The PDK used here is ASAP7 with modified .lib files: the timing, capacitance and power values were changed, while the .lef, .gds and wire RC files are unchanged. All results below are for the modified .lib, and differ from what the original PDK gives.

File: src/rtl/uart_tx_fifo.sv
// UART transmitter fed by a small FIFO; frames go out back-to-back, LSB first, optional parity.
// A write to an empty idle block drives the start bit one cycle later; writes while full are dropped.
module uart_tx_fifo #(
    parameter int CLKS_PER_BIT = 434,
    parameter int DATA_BITS    = 8,
    parameter int PARITY       = 0,
    parameter int STOP_BITS    = 1,
    parameter int FIFO_DEPTH   = 4
) (
    input  logic                          clk_i,
    input  logic                          rst_ni,
    input  logic                          wr_vld_i,
    input  logic [DATA_BITS-1:0]          wr_dat_i,
    output logic                          wr_rdy_o,
    output logic                          done_o,
    output logic                          idle_o,
    output logic [$clog2(FIFO_DEPTH):0]   level_o,
    output logic                          txd_o
);
    localparam int AW = $clog2(FIFO_DEPTH);
    localparam int BW = $clog2(CLKS_PER_BIT);
    localparam logic [BW-1:0] BAUD_LAST = BW'(CLKS_PER_BIT - 1);
    localparam logic [3:0]    DATA_LAST = 4'(DATA_BITS - 1);
    localparam logic [3:0]    STOP_LAST = 4'(STOP_BITS - 1);
    localparam logic [AW:0]   FULL      = (AW + 1)'(FIFO_DEPTH);
    localparam logic          ODD_PAR   = (PARITY == 2);

    if (CLKS_PER_BIT < 2 || DATA_BITS < 5 || DATA_BITS > 9 || PARITY < 0 || PARITY > 2 ||
        STOP_BITS < 1 || STOP_BITS > 2 || FIFO_DEPTH < 2 ||
        (FIFO_DEPTH & (FIFO_DEPTH - 1)) != 0) begin : g_bad_param
        $error("uart_tx_fifo: illegal parameter value");
    end

    typedef enum logic [2:0] {S_IDLE, S_START, S_DATA, S_PARITY, S_STOP} state_t;

    state_t                 state_q, state_d;
    logic [BW-1:0]          baud_q, baud_d;
    logic [3:0]             bit_q, bit_d;
    logic [DATA_BITS-1:0]   shift_q, shift_d;
    logic                   par_q, par_d;
    logic                   tx_q, tx_d;
    logic [AW-1:0]          wr_ptr_q, rd_ptr_q;
    logic [AW:0]            level_q;
    logic [DATA_BITS-1:0]   mem_q [FIFO_DEPTH];

    logic                   push, pop, empty, baud_end;
    logic [DATA_BITS-1:0]   head;

    assign empty    = (level_q == '0);
    assign wr_rdy_o = (level_q != FULL);
    assign push     = wr_vld_i && wr_rdy_o;
    assign baud_end = (baud_q == BAUD_LAST);
    assign head     = mem_q[rd_ptr_q];

    assign idle_o  = empty && (state_q == S_IDLE);
    assign level_o = level_q;
    assign txd_o   = tx_q;

    always_comb begin
        state_d = state_q;
        baud_d  = baud_q;
        bit_d   = bit_q;
        shift_d = shift_q;
        par_d   = par_q;
        tx_d    = tx_q;
        pop     = 1'b0;
        done_o  = 1'b0;
        if (state_q != S_IDLE) begin
            baud_d = baud_end ? '0 : baud_q + 1'b1;
        end
        case (state_q)
            S_IDLE: begin
                if (!empty) pop = 1'b1;
            end
            S_START: begin
                if (baud_end) begin
                    state_d = S_DATA;
                    bit_d   = '0;
                    tx_d    = shift_q[0];
                end
            end
            S_DATA: begin
                if (baud_end) begin
                    if (bit_q == DATA_LAST) begin
                        bit_d = '0;
                        if (PARITY != 0) begin
                            state_d = S_PARITY;
                            tx_d    = par_q;
                        end else begin
                            state_d = S_STOP;
                            tx_d    = 1'b1;
                        end
                    end else begin
                        bit_d   = bit_q + 1'b1;
                        shift_d = shift_q >> 1;
                        tx_d    = shift_q[1];
                    end
                end
            end
            S_PARITY: begin
                if (baud_end) begin
                    state_d = S_STOP;
                    tx_d    = 1'b1;
                end
            end
            S_STOP: begin
                if (baud_end) begin
                    if (bit_q == STOP_LAST) begin
                        done_o = 1'b1;
                        if (!empty) pop = 1'b1;
                        else        state_d = S_IDLE;
                    end else begin
                        bit_d = bit_q + 1'b1;
                    end
                end
            end
            default: state_d = S_IDLE;
        endcase
        // Popping always starts a fresh frame, whether from IDLE or straight out of STOP.
        if (pop) begin
            state_d = S_START;
            shift_d = head;
            par_d   = (^head) ^ ODD_PAR;
            tx_d    = 1'b0;
            bit_d   = '0;
        end
    end

    always_ff @(posedge clk_i or negedge rst_ni) begin
        if (!rst_ni) begin
            state_q  <= S_IDLE;
            baud_q   <= '0;
            bit_q    <= '0;
            shift_q  <= '0;
            par_q    <= 1'b0;
            tx_q     <= 1'b1;
            wr_ptr_q <= '0;
            rd_ptr_q <= '0;
            level_q  <= '0;
        end else begin
            state_q <= state_d;
            baud_q  <= baud_d;
            bit_q   <= bit_d;
            shift_q <= shift_d;
            par_q   <= par_d;
            tx_q    <= tx_d;
            if (push) wr_ptr_q <= wr_ptr_q + 1'b1;
            if (pop)  rd_ptr_q <= rd_ptr_q + 1'b1;
            if (push && !pop)      level_q <= level_q + 1'b1;
            else if (pop && !push) level_q <= level_q - 1'b1;
        end
    end

    always_ff @(posedge clk_i) begin
        if (push) mem_q[wr_ptr_q] <= wr_dat_i;
    end
endmodule
File: config.mk
export PLATFORM = asap7
export DESIGN_NAME = uart_tx_fifo
export DESIGN_NICKNAME = d
export VERILOG_FILES = /design/src/rtl/uart_tx_fifo.sv
export SDC_FILE = /design/constraint.sdc
export NUM_CORES = 1
export LEC_CHECK = 0
export ABC_CLOCK_PERIOD_IN_PS = 540
export BC_NLDM_LIB_FILES = /design/modified/asap7sc7p5t_AO_RVT_FF_nldm_211120.lib /design/modified/asap7sc7p5t_INVBUF_RVT_FF_nldm_220122.lib /design/modified/asap7sc7p5t_OA_RVT_FF_nldm_211120.lib /design/modified/asap7sc7p5t_SIMPLE_RVT_FF_nldm_211120.lib /design/modified/asap7sc7p5t_SEQ_RVT_FF_nldm_220123.lib
export BUFFER_PORTS_ARGS = -buffer_cell BUFx4_ASAP7_75t_R
export CORE_ASPECT_RATIO = 1.5
export CORE_MARGIN = 2.5
export CORE_UTILIZATION = 25
export CORNER = BC
export CTS_BUF_LIST = BUFx2_ASAP7_75t_R
export CTS_CLUSTER_DIAMETER = 40
export DETAILED_ROUTE_END_ITERATION = 16
export GPL_ROUTABILITY_DRIVEN = 0
export HOLD_SLACK_MARGIN = 15.0
export SETUP_SLACK_MARGIN = 5.0
export SLEW_MARGIN = 10
export SYNTH_ARGS = -nofsm -noshare
export SYNTH_HDL_FRONTEND = slang
export SYNTH_SLANG_ARGS = --single-unit
File: constraint.sdc
# times in ps, capacitances in fF
create_clock -name clk_i -period 540 [get_ports clk_i]
set_clock_uncertainty 15 [all_clocks]
set_input_delay 108 -clock clk_i [delete_from_list [all_inputs] [get_ports clk_i]]
set_output_delay 108 -clock clk_i [all_outputs]
set_load 2 [all_outputs]
File: asap7_excerpts/config.mk
# Some lines of asap7/config.mk
# A value set with ?= is a default, which the design's own settings replace.
export DONT_USE_CELLS          = *x1p*_ASAP7* *xp*_ASAP7*
export DONT_USE_CELLS          += SDF* ICG*
export PLACE_DENSITY ?= 0.60
export MIN_ROUTING_LAYER       ?= M2
export MIN_CLK_ROUTING_LAYER   ?= M4
export MAX_ROUTING_LAYER       ?= M7
File: asap7_excerpts/tech.lef
# Some lines of asap7/lef/asap7_tech_1x_201209.lef
LAYER M1
  TYPE ROUTING ;
  DIRECTION VERTICAL ;
  PITCH 0.036 ;
  WIDTH 0.018 ;
END M1
LAYER M2
  TYPE ROUTING ;
  DIRECTION HORIZONTAL ;
  WIDTH 0.018 ;
  PITCH 0.045 0.036 ;
END M2
LAYER M3
  TYPE ROUTING ;
  DIRECTION VERTICAL ;
  PITCH 0.036 ;
  WIDTH 0.018 ;
END M3
LAYER M4
  TYPE ROUTING ;
  DIRECTION HORIZONTAL ;
  PITCH 0.048 ;
  WIDTH 0.024 ;
END M4
LAYER M5
  TYPE ROUTING ;
  DIRECTION VERTICAL ;
  PITCH 0.048 ;
  WIDTH 0.024 ;
END M5
LAYER M6
  TYPE ROUTING ;
  DIRECTION HORIZONTAL ;
  PITCH 0.064 ;
  WIDTH 0.032 ;
END M6
LAYER M7
  TYPE ROUTING ;
  DIRECTION VERTICAL ;
  PITCH 0.064 ;
  WIDTH 0.032 ;
  TYPE ROUTING ;
  DIRECTION VERTICAL ;
END M7
# Some lines of asap7/lef/asap7sc7p5t_28_R_1x_220121a.lef
SITE asap7sc7p5t
  CLASS CORE ;
  SIZE 0.054 BY 0.270 ;
END asap7sc7p5t
File: asap7_excerpts/setRC.tcl
# Some lines of asap7/setRC.tcl
# Resistance in kohm and capacitance in fF, per um of wire. Final timing uses extracted values instead.
set_layer_rc -layer M2 -resistance 4.62311E-02 -capacitance 1.84542E-01
set_layer_rc -layer M3 -resistance 3.63251E-02 -capacitance 1.53955E-01
set_layer_rc -layer M4 -resistance 2.03083E-02 -capacitance 1.89434E-01
set_layer_rc -layer M5 -resistance 1.93005E-02 -capacitance 1.71593E-01
set_layer_rc -layer M6 -resistance 1.18619E-02 -capacitance 1.76146E-01
set_layer_rc -layer M7 -resistance 1.25311E-02 -capacitance 1.47030E-01
set_wire_rc -signal -resistance 3.23151E-02 -capacitance 1.73323E-01
set_wire_rc -clock -resistance 5.13971E-02 -capacitance 1.44549E-01
File: asap7_excerpts/modified/cells.lib
/* Modified .lib (not the original ASAP7 values) */
/* An excerpt, not the whole library; the values are the modified ones that the flow read. It holds,
   for a selection of cell families, the type with the most instances after synthesis of run 1. It
   also covers part of the worst setup path after layout of run 1. Delay tables are given for some
   arcs of that path, cut to the rows and columns near its slews and loads. Further tables are
   examples, with their first few index points only. Units and nominal conditions, the same in each
   file, are given once. Other cells, attributes and tables are omitted. */
/* /design/modified/asap7sc7p5t_AO_RVT_FF_nldm_211120.lib (modified) */
library (asap7sc7p5t_AO_RVT_FF_nldm_211120) {
  delay_model : table_lookup;
  capacitive_load_unit (1,ff);
  leakage_power_unit : "1pW";
  time_unit : "1ps";
  voltage_unit : "1V";
  nom_voltage : 0.77;
  lu_table_template (delay_template_7x7_x1) {
    variable_1 : input_net_transition;
    variable_2 : total_output_net_capacitance;
  }
  power_lut_template (power_template_7x7_x1) {
    variable_1 : input_transition_time;
    variable_2 : total_output_net_capacitance;
  }
  cell (AO21x1_ASAP7_75t_R) {
    area : 0.08748;
    leakage_power () {
      value : 54.13;
    }
    pin (Y) {
      direction : output;
      function : "(A1 * A2) + (B)";
      timing () {
        related_pin : "A1";
        timing_sense : positive_unate;
        timing_type : combinational;
        cell_rise (delay_template_7x7_x1) {
          index_1 ("5, 10");
          index_2 ("0.72, 1.44");
          values ( \
            "10.9519, 12.9723", \
            "11.7317, 13.7554" \
          );
        }
      }
      internal_power () {
        related_pin : "B";
        when : "(!A1 * !A2)";
        rise_power (power_template_7x7_x1) {
          index_1 ("5, 10");
          index_2 ("0.72, 1.44");
          values ( \
            "0.118335, 0.123902", \
            "0.112653, 0.117234" \
          );
        }
      }
    }
    pin (A1) {
      direction : input;
      capacitance : 0.77501;
      rise_capacitance : 0.77501;
      fall_capacitance : 0.764496;
    }
    pin (A2) {
      direction : input;
      capacitance : 0.792716;
      rise_capacitance : 0.792716;
      fall_capacitance : 0.792501;
    }
    pin (B) {
      direction : input;
      capacitance : 0.793079;
      rise_capacitance : 0.783523;
      fall_capacitance : 0.793079;
    }
  }
}
/* /design/modified/asap7sc7p5t_INVBUF_RVT_FF_nldm_220122.lib (modified) */
library (asap7sc7p5t_INVBUF_RVT_FF_nldm_211120) {
  lu_table_template (delay_template_7x7_x1) {
    variable_1 : input_net_transition;
    variable_2 : total_output_net_capacitance;
  }
  cell (BUFx4_ASAP7_75t_R) {
    area : 0.10206;
    pin (Y) {
      direction : output;
      function : "A";
      timing () {
        related_pin : "A";
        timing_sense : positive_unate;
        timing_type : combinational;
        cell_rise (delay_template_7x7_x1) {
          index_1 ("5, 10");
          index_2 ("2.88, 5.76");
          values ( \
            "24.7597, 28.4406", \
            "26.9002, 30.6693" \
          );
        }
      }
    }
    pin (A) {
      direction : input;
      capacitance : 0.535409;
      rise_capacitance : 0.535409;
      fall_capacitance : 0.53497;
    }
  }
  cell (BUFx6f_ASAP7_75t_R) {
    area : 0.1458;
    leakage_power () {
      value : 106.981;
    }
    pin (Y) {
      direction : output;
      function : "A";
    }
    pin (A) {
      direction : input;
      capacitance : 1.22651;
      rise_capacitance : 1.22651;
      fall_capacitance : 1.22325;
    }
  }
  cell (INVx1_ASAP7_75t_R) {
    area : 0.04374;
    leakage_power () {
      value : 15.0035;
    }
    pin (Y) {
      direction : output;
      function : "!A";
      timing () {
        related_pin : "A";
        timing_sense : negative_unate;
        timing_type : combinational;
        cell_rise (delay_template_7x7_x1) {
          index_1 ("20, 40, 80");
          index_2 ("2.88, 5.76");
          values ( \
            "20.0929, 29.5974", \
            "26.8009, 38.2608", \
            "36.0763, 51.5041" \
          );
        }
      }
    }
    pin (A) {
      direction : input;
      capacitance : 0.847808;
      rise_capacitance : 0.847761;
      fall_capacitance : 0.847808;
    }
  }
}
/* /design/modified/asap7sc7p5t_OA_RVT_FF_nldm_211120.lib (modified) */
library (asap7sc7p5t_OA_RVT_FF_nldm_211120) {
  lu_table_template (delay_template_7x7_x1) {
    variable_1 : input_net_transition;
    variable_2 : total_output_net_capacitance;
  }
  cell (OA211x2_ASAP7_75t_R) {
    area : 0.11664;
    leakage_power () {
      value : 48.3428;
    }
    pin (Y) {
      direction : output;
      function : "(A1 * B * C) + (A2 * B * C)";
      timing () {
        related_pin : "A1";
        timing_sense : positive_unate;
        timing_type : combinational;
        cell_rise (delay_template_7x7_x1) {
          index_1 ("5, 10");
          index_2 ("1.44, 2.88, 5.76");
          values ( \
            "15.6808, 18.0172, 21.8762", \
            "16.8307, 19.0897, 22.9671" \
          );
        }
      }
    }
    pin (A1) {
      direction : input;
      capacitance : 0.649399;
      rise_capacitance : 0.643967;
      fall_capacitance : 0.649399;
    }
    pin (A2) {
      direction : input;
      capacitance : 0.684503;
      rise_capacitance : 0.68408;
      fall_capacitance : 0.684503;
    }
    pin (B) {
      direction : input;
      capacitance : 0.52442;
      rise_capacitance : 0.52442;
      fall_capacitance : 0.516349;
    }
    pin (C) {
      direction : input;
      capacitance : 0.536713;
      rise_capacitance : 0.536713;
      fall_capacitance : 0.52697;
    }
  }
}
/* /design/modified/asap7sc7p5t_SIMPLE_RVT_FF_nldm_211120.lib (modified) */
library (asap7sc7p5t_SIMPLE_RVT_FF_nldm_250407) {
  lu_table_template (delay_template_7x7) {
    variable_1 : input_net_transition;
    variable_2 : total_output_net_capacitance;
  }
  power_lut_template (power_template_7x7) {
    variable_1 : input_transition_time;
    variable_2 : total_output_net_capacitance;
  }
  cell (AND2x2_ASAP7_75t_R) {
    area : 0.08748;
    cell_leakage_power : 37.4697;
    leakage_power () {
      value : 37.4697;
    }
    pin (Y) {
      direction : output;
      function : "(A * B)";
    }
    pin (A) {
      direction : input;
      capacitance : 0.559872;
      rise_capacitance : 0.559872;
      fall_capacitance : 0.548694;
    }
    pin (B) {
      direction : input;
      capacitance : 0.571241;
      rise_capacitance : 0.570378;
      fall_capacitance : 0.571241;
    }
  }
  cell (AND4x1_ASAP7_75t_R) {
    area : 0.10206;
    pin (Y) {
      direction : output;
      function : "(A * B * C * D)";
      timing () {
        related_pin : "D";
        timing_sense : positive_unate;
        timing_type : combinational;
        cell_rise (delay_template_7x7) {
          index_1 ("5, 10, 20, 40");
          index_2 ("0.72, 1.44");
          values ( \
            "17.0172, 19.298", \
            "17.4887, 19.7674", \
            "18.3104, 20.5887", \
            "19.4449, 21.7797" \
          );
        }
      }
    }
    pin (A) {
      direction : input;
      capacitance : 0.651014;
      rise_capacitance : 0.649824;
      fall_capacitance : 0.651014;
    }
    pin (B) {
      direction : input;
      capacitance : 0.60772;
      rise_capacitance : 0.60772;
      fall_capacitance : 0.597283;
    }
    pin (C) {
      direction : input;
      capacitance : 0.60599;
      rise_capacitance : 0.60599;
      fall_capacitance : 0.594626;
    }
    pin (D) {
      direction : input;
      capacitance : 0.623755;
      rise_capacitance : 0.623755;
      fall_capacitance : 0.61167;
    }
  }
  cell (FAx1_ASAP7_75t_R) {
    area : 0.20412;
    cell_leakage_power : 55.2634;
    leakage_power () {
      value : 55.2634;
    }
    pin (CON) {
      direction : output;
      function : "(!A * !B) + (!A * !CI) + (!B * !CI)";
      timing () {
        related_pin : "A";
        timing_sense : negative_unate;
        timing_type : combinational;
        cell_rise (delay_template_7x7) {
          index_1 ("5, 10");
          index_2 ("0.72, 1.44");
          values ( \
            "10.675, 13.5478", \
            "11.7043, 14.5867" \
          );
        }
      }
    }
    pin (SN) {
      direction : output;
      function : "(A * B * !CI) + (A * !B * CI) + (!A * B * CI) + (!A * !B * !CI)";
    }
    pin (A) {
      direction : input;
      capacitance : 2.4928;
      rise_capacitance : 2.4928;
      fall_capacitance : 2.49051;
    }
    pin (B) {
      direction : input;
      capacitance : 2.73522;
      rise_capacitance : 2.73123;
      fall_capacitance : 2.73522;
    }
    pin (CI) {
      direction : input;
      capacitance : 2.01457;
      rise_capacitance : 2.01183;
      fall_capacitance : 2.01457;
    }
  }
  cell (NAND2x1_ASAP7_75t_R) {
    area : 0.08748;
    cell_leakage_power : 37.9719;
    leakage_power () {
      value : 37.9719;
    }
    pin (Y) {
      direction : output;
      function : "(!A) + (!B)";
      timing () {
        related_pin : "A";
        timing_sense : negative_unate;
        timing_type : combinational;
        cell_rise (delay_template_7x7) {
          index_1 ("5, 10, 20");
          index_2 ("0.72, 1.44, 2.88");
          values ( \
            "9.61613, 12.0989, 16.9251", \
            "11.6485, 14.1462, 19.0052", \
            "15.2449, 18.2167, 23.2674" \
          );
        }
      }
    }
    pin (A) {
      direction : input;
      capacitance : 1.23004;
      rise_capacitance : 1.23004;
      fall_capacitance : 1.19165;
    }
    pin (B) {
      direction : input;
      capacitance : 1.23183;
      rise_capacitance : 1.22999;
      fall_capacitance : 1.23183;
    }
  }
  cell (NOR2x1_ASAP7_75t_R) {
    area : 0.08748;
    cell_leakage_power : 25.6888;
    leakage_power () {
      value : 25.6888;
    }
    pin (Y) {
      direction : output;
      function : "(!A * !B)";
      timing () {
        related_pin : "A";
        timing_sense : negative_unate;
        timing_type : combinational;
        cell_rise (delay_template_7x7) {
          index_1 ("5, 10, 20");
          index_2 ("0.72, 1.44");
          values ( \
            "7.61952, 9.74092", \
            "8.98815, 11.1773", \
            "10.7514, 13.3614" \
          );
        }
      }
      internal_power () {
        related_pin : "B";
        rise_power (power_template_7x7) {
          index_1 ("5, 10, 20");
          index_2 ("0.72, 1.44, 2.88");
          values ( \
            "0.559466, 0.572395, 0.582794", \
            "0.545091, 0.555813, 0.569943", \
            "0.542551, 0.547991, 0.557003" \
          );
        }
      }
    }
    pin (A) {
      direction : input;
      capacitance : 1.03497;
      rise_capacitance : 1.00011;
      fall_capacitance : 1.03497;
    }
    pin (B) {
      direction : input;
      capacitance : 1.04898;
      rise_capacitance : 1.04898;
      fall_capacitance : 1.04712;
    }
  }
  cell (OR2x2_ASAP7_75t_R) {
    area : 0.08748;
    cell_leakage_power : 48.0596;
    leakage_power () {
      value : 48.0596;
    }
    pin (Y) {
      direction : output;
      function : "(A) + (B)";
      timing () {
        related_pin : "A";
        timing_sense : positive_unate;
        timing_type : combinational;
        cell_rise (delay_template_7x7) {
          index_1 ("5, 10, 20");
          index_2 ("1.44, 2.88, 5.76");
          values ( \
            "11.5698, 13.4776, 16.8408", \
            "12.834, 14.7368, 18.1063", \
            "15.2166, 17.1194, 20.4799" \
          );
        }
      }
    }
    pin (A) {
      direction : input;
      capacitance : 0.740614;
      rise_capacitance : 0.724349;
      fall_capacitance : 0.740614;
    }
    pin (B) {
      direction : input;
      capacitance : 0.737934;
      rise_capacitance : 0.737934;
      fall_capacitance : 0.737198;
    }
  }
  cell (TIEHIx1_ASAP7_75t_R) {
    area : 0.04374;
    cell_leakage_power : 0.527556;
    leakage_power () {
      value : 0.527556;
    }
    pin (H) {
      direction : output;
      function : "1";
    }
  }
  cell (XOR2x2_ASAP7_75t_R) {
    area : 0.16038;
    cell_leakage_power : 58.3564;
    leakage_power () {
      value : 58.3564;
    }
    pin (Y) {
      direction : output;
      function : "(A * !B) + (!A * B)";
      timing () {
        related_pin : "A";
        timing_sense : non_unate;
        timing_type : combinational;
        cell_rise (delay_template_7x7) {
          index_1 ("5, 10, 20");
          index_2 ("1.44, 2.88");
          values ( \
            "30.7469, 34.188", \
            "32.7, 36.1466", \
            "36.0967, 39.5461" \
          );
        }
      }
    }
    pin (A) {
      direction : input;
      capacitance : 1.28462;
      rise_capacitance : 1.18515;
      fall_capacitance : 1.28462;
    }
    pin (B) {
      direction : input;
      capacitance : 1.39544;
      rise_capacitance : 1.39544;
      fall_capacitance : 1.38701;
    }
  }
}
/* /design/modified/asap7sc7p5t_SEQ_RVT_FF_nldm_220123.lib (modified) */
library (asap7sc7p5t_SEQ_RVT_FF_nldm_220123) {
  lu_table_template (delay_template_7x7) {
    variable_1 : input_net_transition;
    variable_2 : total_output_net_capacitance;
  }
  power_lut_template (passive_power_template_7x1) {
    variable_1 : input_transition_time;
  }
  cell (DFFASRHQNx1_ASAP7_75t_R) {
    area : 0.37908;
    leakage_power () {
      value : 131.563;
    }
    pin (QN) {
      direction : output;
      function : "IQN";
      timing () {
        related_pin : "CLK";
        timing_sense : non_unate;
        timing_type : rising_edge;
        cell_fall (delay_template_7x7) {
          index_1 ("40, 80");
          index_2 ("5.76, 11.52");
          values ( \
            "61.6316, 76.3965", \
            "66.8637, 81.6443" \
          );
        }
      }
    }
    pin (CLK) {
      direction : input;
      capacitance : 0.644035;
      rise_capacitance : 0.644035;
      fall_capacitance : 0.643786;
      internal_power () {
        when : "(!D * !RESETN * !SETN * !QN)";
        rise_power (passive_power_template_7x1) {
          index_1 ("5, 10, 20");
          values ( \
            "0.237495, 0.234059, 0.23073" \
          );
        }
      }
    }
    pin (D) {
      direction : input;
      capacitance : 0.797989;
      rise_capacitance : 0.797989;
      fall_capacitance : 0.794254;
    }
    pin (RESETN) {
      direction : input;
      capacitance : 1.02772;
      rise_capacitance : 1.02772;
      fall_capacitance : 1.02439;
    }
    pin (SETN) {
      direction : input;
      capacitance : 1.49051;
      rise_capacitance : 1.4875;
      fall_capacitance : 1.49051;
    }
    ff (IQN,IQNN) {
      clear : "!SETN";
      clocked_on : "CLK";
      next_state : "!D";
      preset : "!RESETN";
    }
  }
}
(results with the modified .lib)
The excerpt's cells in the synthesized netlist of run 1
- cells by type (library cell ; number ; area (sq um)):
    AO21x1 ; 56 ; 4.899
    NOR2x1 ; 41 ; 3.587
    DFFASRHQNx1 ; 32 ; 12.131
    INVx1 ; 32 ; 1.400
    AND2x2 ; 22 ; 1.925
    OA211x2 ; 16 ; 1.866
    NAND2x1 ; 16 ; 1.400
    BUFx6f ; 10 ; 1.458
    AND4x1 ; 6 ; 0.612
    XOR2x2 ; 5 ; 0.802
    OR2x2 ; 5 ; 0.437
    FAx1 ; 1 ; 0.204
    TIEHIx1 ; 1 ; 0.044
    other types (26) ; 114 ; 18.502
    total ; 357 ; 49.266

Slew, load and delay along the final worst setup path of run 1
Loads are pin plus wire capacitance. Wire resistance can move a delay away from a plain table lookup.
- kind: register to output
- launch clock arrival: 67.3 ps
- arc by arc (library cell ; timing arc ; edges ; input wire delay (ps) ; input transition (ps) ; fanout ; output load (fF) ; arc delay (ps) ; output arrival (ps)):
    DFFASRHQNx1 ; CLK->QN ; rise->fall ; 0.0 ; 43.3 ; 10 ; 9.45 ; 71.0 ; 138.3
    INVx1 ; A->Y ; fall->rise ; 1.0 ; 58.3 ; 4 ; 3.13 ; 32.1 ; 171.5
    AND2x2 ; A->Y ; rise->rise ; 0.1 ; 40.4 ; 4 ; 3.25 ; 18.1 ; 189.6
    AND4x1 ; D->Y ; rise->rise ; 0.4 ; 11.8 ; 1 ; 0.62 ; 17.3 ; 207.3
    BUFx4 ; A->Y ; rise->rise ; 0.0 ; 8.3 ; 1 ; 2.52 ; 25.6 ; 233.0
- data arrival time: 233.5 ps
- data required time: 417.0 ps
- path slack: 183.5 ps

(results with the modified .lib)
==> run_results.csv, run 1 <==
group,metric,value,unit
worst_setup_path,reg2regPathDepth,8,
routing,ant_nets,0,
worst_setup_path,worstPathArrival,233,ps
sta,clock.fmax,2.81,GHz
min_path,holdCritPathClass,"register to register",
sta,setup_violations,0,
layout,diodes,0,
logic_synthesis,syn_inst,357,
sta,rsz0062_at_grt,"false",
routing,viasPerCell,5.88,
logic_synthesis,yosysTopAreaCellShare,24.6,%
placed_design,numPortBuffers,17,
clock_network,cts_tree,"done",
flow_run,drv_cap,0,
min_path,min_path_cells,2,
floorplanning,die_x,16.5,um
routing,finalWirelength,833,um
global_route,track_usage,2.94,%
global_route,grt_max_degree,33,
logic_synthesis,synth.most_common_cell,"AO21x1",
pwr,irDropWorstVdd,0.00150,V
logic_synthesis,yosys-top-cells-count,"56 x AO21x1, 41 x NOR2x1, 32 x DFFASRHQNx1, 32 x DFFHQNx1, 32 x INVx1",
routing,wl_per_cell,1.59,um
sta,fin_crit,356,ps
layout,syn2layout_area_growth,10.6,%
worst_setup_path,cp.required,417,ps
sta,timing.setup.tns,0,ps
floorplanning,fp.dieH,22.2,um
clock_network,cts_hold_buf,0,
layout,utilization,28.6,%
floorplanning,die_area,365,um2
worst_setup_path,setup.worst_path.start_class,"register",
logic_synthesis,synth_cell_types,39,
layout,finalNonFillerCells,523,
worst_setup_path,cp-end-kind,"primary output",
clock_network,clk_path_buf_depth,2,
routing,drc_errors,0,
global_route,grt_pass1_vias,2912,
logic_synthesis,synthFlopType,"DFFHQNx1",
global_route,grt_pass1_wl,1380,um
routing,vias,3073,
global_route,grt_overflow_total,0,
sta,timing.final.crit_share,66.0,%
floorplanning,coreArea,191,um2
logic_synthesis,syn-mean-instance-area,0.138,um2
clock_network,htreeDepth,3,
clock_network,clk-insertion-delay-late,69,ps
pwr,power_density,9700,mW/mm2
floorplanning,io_pins,18,
logic_synthesis,synth_area_leader_cell,"DFFASRHQNx1",
placed_design,dp_cells,507,
logic_synthesis,async_flop_share,50.0,%
placed_design,dp_hpwl,616,um
clock_network,cts-root-buf,"BUFx2",
clock_network,postCtsSetupBuffers,0,
pwr,p_leak,0.0170,uW
worst_setup_path,regToRegSetupSlack,268,ps
sta,worstMarginPinSlew,157,ps
worst_setup_path,path_cells,"INVx1, AND2x2, AND4x1, BUFx4",
floorplanning,placementRows,62,
routing,drt-initial-drc-count,72,
logic_synthesis,yosys-top-cells-area,"DFFASRHQNx1 25%, DFFHQNx1 19%, AO21x1 9.9%",
floorplanning,start_util,25.8,%
layout,nets,406,
clock_network,clk_pin_slew,43,ps
outcome,status,"finished clean",
sta,relSlewSlack,51.0,%
worst_setup_path,cp_slowest_stage_delay,71,ps
clock_network,cts-buffers-inserted,9,
clock_network,clock-sinks,64,
routing,first_pass_iters,4,
logic_synthesis,syn_area,49.3,um2
worst_setup_path,worstPathMaxFanout,10,
layout,drive_above_1_share,25.3,%
sta,slew_violations,0,
worst_setup_path,critical_path_class,"register to primary output",
logic_synthesis,ys_seq_area_share,43.6,%
logic_synthesis,ys_ff_latch,64,
sta,hold_viol_final,0,
logic_synthesis,synth-warning-count,1,
worst_setup_path,slowest_stage,"DFFASRHQNx1",
clock_network,cts-resized-gates,0,
cell usage in the layout, fill, tap and decap left out, types with 2 or more instances in the layout:
master       instances
AO21x1              56
NOR2x1              41
INVx1               32
DFFASRHQNx1         32
TIEHIx1             32
DFFHQNx1            32
AND2x2              22
BUFx4               17
NAND2x1             16
OA211x2             16
AND3x1              12
AOI21x1             11
BUFx2                9
OAI21x1              8
OA21x2               6
AND4x1               6
OR2x2                5
OR3x1                5
XOR2x2               5
INVx2                4
AO32x1               4
XNOR2x2              3
NOR2x2               3
AO22x1               3
OR3x2                2
XNOR2x1              2
INVx4                2
cells by family after synthesis:
| logic type | synth area share, % |
|---|---|
| AOI/OAI and AO/OA | 21.5 |
| xor gates and xnor gates | 3.31 |
| adders and majority gates | 0.414 |
| buffers and inverters | 8.58 |
| DFF | 43.6 |
| other | 0.0888 |
| and+or+nand+nor | 22.5 |
area by class of cell:
cell class	instances	area (um2)
Tap cell	124	3.62
Tie cell	32	1.40
Inverter	34	1.52
Clock buffer	9	0.656
Multi-Input combinational cell	236	23.5
Fill cell	890	136
Sequential cell	64	21.5
Timing Repair Buffer	17	1.74
Clock inverter	7	0.583
worst max-delay path, delay by kind of cell (launching register included):
| kind | cells | cell delay, ps |
|---|---|---|
| flip-flops | 1 | 71 |
| buffers and inverters | 2 | 58 |
| AND/OR/NAND/NOR | 2 | 35 |
power by group:
| group | internal [uW] | switching (uW) |
|---|---|---|
| Sequential | 179 | 45.2 |
| Combinational | 94.4 | 104 |
| Clock | 17.7 | 87.7 |
| Total | 291 | 237 |
path summary, 6_finish.rpt:
kind / from / to
worst max register to register: baud_q[4] / level_o[2]
worst max-delay path: state_q[2] / done_o
worst min-delay path: shift_q[3] / shift_q[3]
max in group asynchronous: rst_ni / txd_o
min in group asynchronous: rst_ni / baud_q[3]
worst min register to register: shift_q[3] / shift_q[3]
per-stage QoR:
stage | area, um2 | setup WS, ps | hold WS [ps] | total power [uW]
floorplan | 50.6 | 289 | 30.1 | 409
global placement | 53.3 | 264 | 32.0 | 423
detailed placement | 53.3 | 262 | 32.1 | 428
CTS | 54.5 | 181 | 33.8 | 533
global route | 54.5 | 173 | 35.1 | 552
finish | 54.5 | 184 | 33.9 | 528
registers in the layout, summed over array words and instances (netlist names):
name and flops:
baud_q 9, bit_q 4, level_o 3, mem_q 32, rd_ptr_q 2, shift_q 8
state_q 3, txd_o 1, wr_ptr_q 2
per-layer routing:
metal	wire (um)	vias up	global-route usage, %	share of wire (%)
M7	0	-	0	0
M6	0	0	0	0
M5	23	0	1.19	2.8
M4	59	25	1.20	7.1
M3	447	109	6.16	54
M2	302	1709	5.73	36
M1	-	1230	-	-
Note: power is estimated with default switching activity, not from simulation.
==> run 2: changes to the inputs <==
Settings changed: ABC_CLOCK_PERIOD_IN_PS 540 to 370.
Clock period 540 ps to 370 ps, I/O delays scaled along.
(results with the modified .lib)
==> run 2 against run 1 <==
Clock power grew 59%. Final cell count grew 1.7%. Final area grew 1.4%.
==> run_results.csv, run 2 (synthesized netlist as in run 1, its figures left out) <==
group,metric,value,unit
outcome,status,"finished clean",
sta,timing.setup.tns,0,ps
worst_setup_path,critPathBufInv,2,
clock_network,clk_pin_slew,51,ps
worst_setup_path,cp_slowest_stage_delay,72,ps
floorplanning,placementRows,62,
layout,regMostFlops,"mem_q",
worst_setup_path,worstPathArrival,238,ps
worst_setup_path,startpoint,"state_q[2]",
global_route,grt_max_degree,33,
clock_network,cts-buffers-inserted,9,
global_route,track_usage,2.89,%
layout,utilization,29.0,%
clock_network,cts_tree,"done",
worst_setup_path,setup.worst_path.start_class,"register",
global_route,grt_pass1_wl,1380,um
placed_design,dp_hpwl,610,um
routing,drt-initial-drc-count,59,
sta,worstMarginPinSlew,151,ps
sta,timing.final.crit_share,88.3,%
routing,ant_nets,0,
layout,largest_reg_flops,32,
worst_setup_path,cp.required,281,ps
placed_design,pre_cts_slack,108,ps
flow_run,drv_cap,0,
sta,rsz0062_at_grt,"false",
clock_network,postCtsSetupBuffers,0,
layout,final_area,55.3,um2
global_route,grt_busiest_layer,"M3",
layout,syn2layout_area_growth,12.2,%
layout,nets,415,
clock_network,clk_path_buf_depth,2,
floorplanning,die_x,16.5,um
pwr,irDropWorstVdd,0.00322,V
layout,diodes,0,
placed_design,numPortBuffers,17,
floorplanning,die_area,365,um2
routing,drc_errors,0,
layout,reg_top3,"mem_q (32), baud_q (9), shift_q (8)",
layout,final_common_cell,"AO21x1",
worst_setup_path,r2r_start,"baud_q[4]",
worst_setup_path,path_cells,"INVx1, AND2x2, AND4x1, BUFx4",
routing,vias,3072,
sta,hold_viol_final,0,
sta,slew_violations,0,
floorplanning,io_pins,18,
global_route,grt_use_m3,6.31,%
pwr,power_density,14200,mW/mm2
routing,finalWirelength,825,um
global_route,grt_overflow_total,0,
placed_design,placed_cell_area,53.3,um2
floorplanning,start_util,25.8,%
sta,setup_violations,0,
sta,worst_slack,43.1,ps
global_route,grt_pass1_vias,2935,
floorplanning,coreArea,191,um2
layout,final_cell_mix,"56 x AO21x1, 41 x NOR2x1",
layout,fillers,890,
worst_setup_path,critical_path_class,"register to primary output",
worst_setup_path,cp-end-kind,"primary output",
worst_setup_path,cp_top_family,"flip-flops",
worst_setup_path,worstPathMaxFanout,10,
routing,viasPerCell,5.77,
clock_network,clk-insertion-delay-late,72,ps
sta,fin_crit,327,ps
global_route,use_m4,0.994,%
floorplanning,fp.dieH,22.2,um
worst_setup_path,slowest_stage,"DFFASRHQNx1",
layout,drive_above_1_share,27.0,%
routing,first_pass_iters,2,
clock_network,clock-sinks,64,
sta,clock.fmax,3.06,GHz
clock_network,cts-root-buf,"BUFx2",
routing,wl_per_cell,1.55,um
pwr,p_leak,0.0172,uW
global_route,use_m2,5.51,%
sta,relSlewSlack,52.9,%
clock_network,htreeDepth,3,
min_path,holdCritPathClass,"input pin to asynchronous set/reset pin",
-- run 2: cell count changes in the layout (fill, tap and decap cells not counted) --
cell	change
INVx6	+2
BUFx2	+9
INVx2	-2
-- run 2: metrics by stage --
step / hold slack, ps / cells / total power [uW]
after floorplan: 30.1 / 388 / 597
after global placement: 32.3 / 507 / 619
after detailed placement: 32.0 / 507 / 624
after CTS: 22.3 / 532 / 792
after global routing: 20.6 / 532 / 821
final: 22.5 / 532 / 785
-- run 2: area by class of cell --
class / count / area [um2] / area share, %
Multi-Input combinational cell: 236 / 23.5 / 42.6
Sequential cell: 64 / 21.5 / 38.8
Tap cell: 124 / 3.62 / 6.54
Timing Repair Buffer: 26 / 2.39 / 4.33
Inverter: 34 / 1.52 / 2.74
Tie cell: 32 / 1.40 / 2.53
Clock inverter: 7 / 0.700 / 1.27
Clock buffer: 9 / 0.656 / 1.19
-- run 2: final timing paths --
kind                               end  slack, ps  cells past startpoint
max                             done_o         43                      4
max in group asynchronous        txd_o        263                      2
min                          baud_q[7]         23                      2
min in group clk_i         wr_ptr_q[1]         27                      4
min reg2reg                 shift_q[4]         34                      2
max reg2reg                 level_o[2]        102                      8
-- run 2: report_power, final --
part           internal (uW)  leakage [uW]  total (uW)  switching, uW
clock network           28.8      0.000416         167            138
logic                    139        0.0108         290            152
registers                262       0.00595         328           66.0
-- run 2: layer usage --
metal  vias to the layer above  wire length (um)
M7                           -                 0
M6                           0                 0
M5                           0                24
M4                          25                46
M3                          79               440
M2                        1719               313
M1                        1249                 -
-- run 2: what timing repair did --
item,in CTS,in global routing
hold endpoints to repair,63,0
resized for setup,0,0
hold buffers,9,0
==> run 3: changes to the inputs <==
Settings changed: CORE_ASPECT_RATIO 1.5 to not set.
(results with the modified .lib)
==> run 3 against run 2 <==
Count of clock-buffer cells in the layout is the same. Hold slack got worse by 3.8 ps. First-iteration DRC count rose by 68%. Setup slack improved by 0.99 ps. Die area fell by 0.79%. Power is 1.9% lower. Maximum frequency grew 0.30%. Final area fell by 0.84%. Global-route usage barely moved. Non-clock buffer count is 1 higher. Critical path type unchanged.
==> run_results.csv, run 3 (synthesized netlist as in run 1, its figures left out) <==
group,metric,value,unit
outcome,status,"finished clean",
layout,largest_reg_flops,32,
worst_setup_path,worstPathMaxFanout,10,
worst_setup_path,worstPathArrival,237,ps
clock_network,clk-insertion-delay-late,70,ps
clock_network,cts_hold_buf,9,
worst_setup_path,setup.worst_path.start_class,"register",
clock_network,cts-buffers-inserted,9,
worst_setup_path,regToRegSetupSlack,93,ps
worst_setup_path,cp.required,281,ps
sta,relSlewSlack,61.9,%
clock_network,clk_path_buf_depth,2,
routing,drc_errors,0,
pwr,irDropWorstVdd,0.00245,V
routing,wl_per_cell,1.64,um
placed_design,placed_cell_area,52.7,um2
routing,drt-initial-drc-count,99,
global_route,track_usage,2.93,%
clock_network,cts_tree,"done",
pwr,power.internal,426,uW
layout,syn2layout_area_growth,11.2,%
layout,nets,416,
layout,final_common_cell,"AO21x1",
routing,viasPerCell,6.17,
floorplanning,coreArea,193,um2
layout,reg_top3,"mem_q (32), baud_q (9), shift_q (8)",
clock_network,cts-resized-gates,0,
sta,worstMarginPinSlew,122,ps
sta,rsz0062_at_grt,"false",
clock_network,clock-sinks,64,
worst_setup_path,cp_slowest_stage_delay,71,ps
clock_network,htreeDepth,3,
sta,fin_crit,326,ps
worst_setup_path,r2r_end,"level_o[2]",
pwr,clkPwrFrac,19.8,%
worst_setup_path,slowest_stage,"DFFASRHQNx1",
pwr,comb_power_share,37.6,%
global_route,grt_pass1_vias,2967,
flow_run,drv_cap,0,
floorplanning,io_pins,18,
pwr,power_density,14100,mW/mm2
sta,hold_viol_final,0,
clock_network,clk_pin_slew,46,ps
global_route,grt_overflow_total,0,
clock_network,postCtsSetupBuffers,0,
floorplanning,die_x,19.0,um
sta,timing.final.crit_share,88.1,%
placed_design,dp_hpwl,602,um
pwr,switching_share,44.7,%
floorplanning,fp.dieH,19.0,um
routing,ant_nets,0,
layout,regMostFlops,"mem_q",
floorplanning,placementRows,51,
pwr,p_leak,0.0172,uW
layout,final_cell_mix,"56 x AO21x1, 41 x NOR2x1, 33 x INVx1",
sta,setup_violations,0,
worst_setup_path,critical_path_class,"register to primary output",
routing,first_pass_iters,2,
layout,final_area,54.8,um2
worst_setup_path,startpoint,"state_q[2]",
worst_setup_path,r2r_start,"baud_q[4]",
pwr,switchingPower,345,uW
routing,finalWirelength,839,um
sta,timing.setup.tns,0,ps
floorplanning,start_util,25.6,%
sta,whs,18.7,ps
layout,diodes,0,
worst_setup_path,cp-end-kind,"primary output",
worst_setup_path,reg2regPathDepth,8,
layout,drive_above_1_share,26.9,%
floorplanning,die_area,362,um2
worst_setup_path,crit_end,"done_o",
global_route,grt_pass1_wl,1380,um
worst_setup_path,path_cells,"INVx1, AND2x2, AND4x1, BUFx4",
min_path,holdCritPathClass,"input pin to asynchronous set/reset pin",
clock_network,cts-root-buf,"BUFx2",
placed_design,numPortBuffers,17,
pwr,totalPowerFinal,771,uW
sta,slew_violations,0,
global_route,grt_max_degree,33,
pwr,pwr-share-seq,42.6,%
routing,vias,3153,
sta,clock.fmax,3.07,GHz
## run 3: cell count changes in the layout (fill, tap and decap cells not counted), sizes merged
| cell | before | now |
|---|---|---|
| INV | 41 | 40 |
| BUF | 35 | 36 |
| CKINVDC | 0 | 1 |
## run 3: worst max-delay path: cells and delay by family, from the launching register on
kind	cells	cell delay (ps)
buf+inv	2	58
flops	1	71
simple gates	2	37
## run 3: cell type report
type                       instances  area, um2
timing repair buffer              27       2.48
clock inverter                     7      0.787
fill                             877        138
tie                               32       1.40
multi-input combinational        236       23.5
inverter                          34       1.52
clock buffer                       9      0.656
tap                              102       2.97
sequential                        64       21.5
## run 3: worst min-delay path by stage
stage                     slack, ps  cells past startpoint     endpoint
after global placement           32                      2    baud_q[5]
final                            19                      2    baud_q[5]
after CTS                        22                      4  wr_ptr_q[1]
after detailed placement         32                      2   shift_q[2]
after floorplan                  30                      2    baud_q[3]
after global routing             19                      4  wr_ptr_q[1]
## run 3: metrics by stage
stage	utilization [%]	std cells	setup WS, ps
floorplan	-	388	119
global placement	27.4	486	110
detailed placement	27.4	486	105
CTS	28.5	511	40.2
global route	28.5	511	30.0
finish	28.5	511	44.1
## run 3: power groups by stage
stage	Clock (uW)	Sequential (uW)	Combinational, uW
floorplan	0	328	269
global placement	0	333	286
detailed placement	0	334	289
CTS	157	329	292
global route	165	334	308
finish	153	328	290
## run 3: routing by layer
| layer | GRT usage (%) | wire length [um] | vias to the layer above |
|---|---|---|---|
| M4 | 1.46 | 58 | 19 |
| M7 | 0 | 0 | - |
| M6 | 0 | 0 | 0 |
| M1 | - | - | 1250 |
| M3 | 5.75 | 421 | 111 |
| M2 | 6.06 | 337 | 1773 |
| M5 | 1.02 | 21 | 0 |
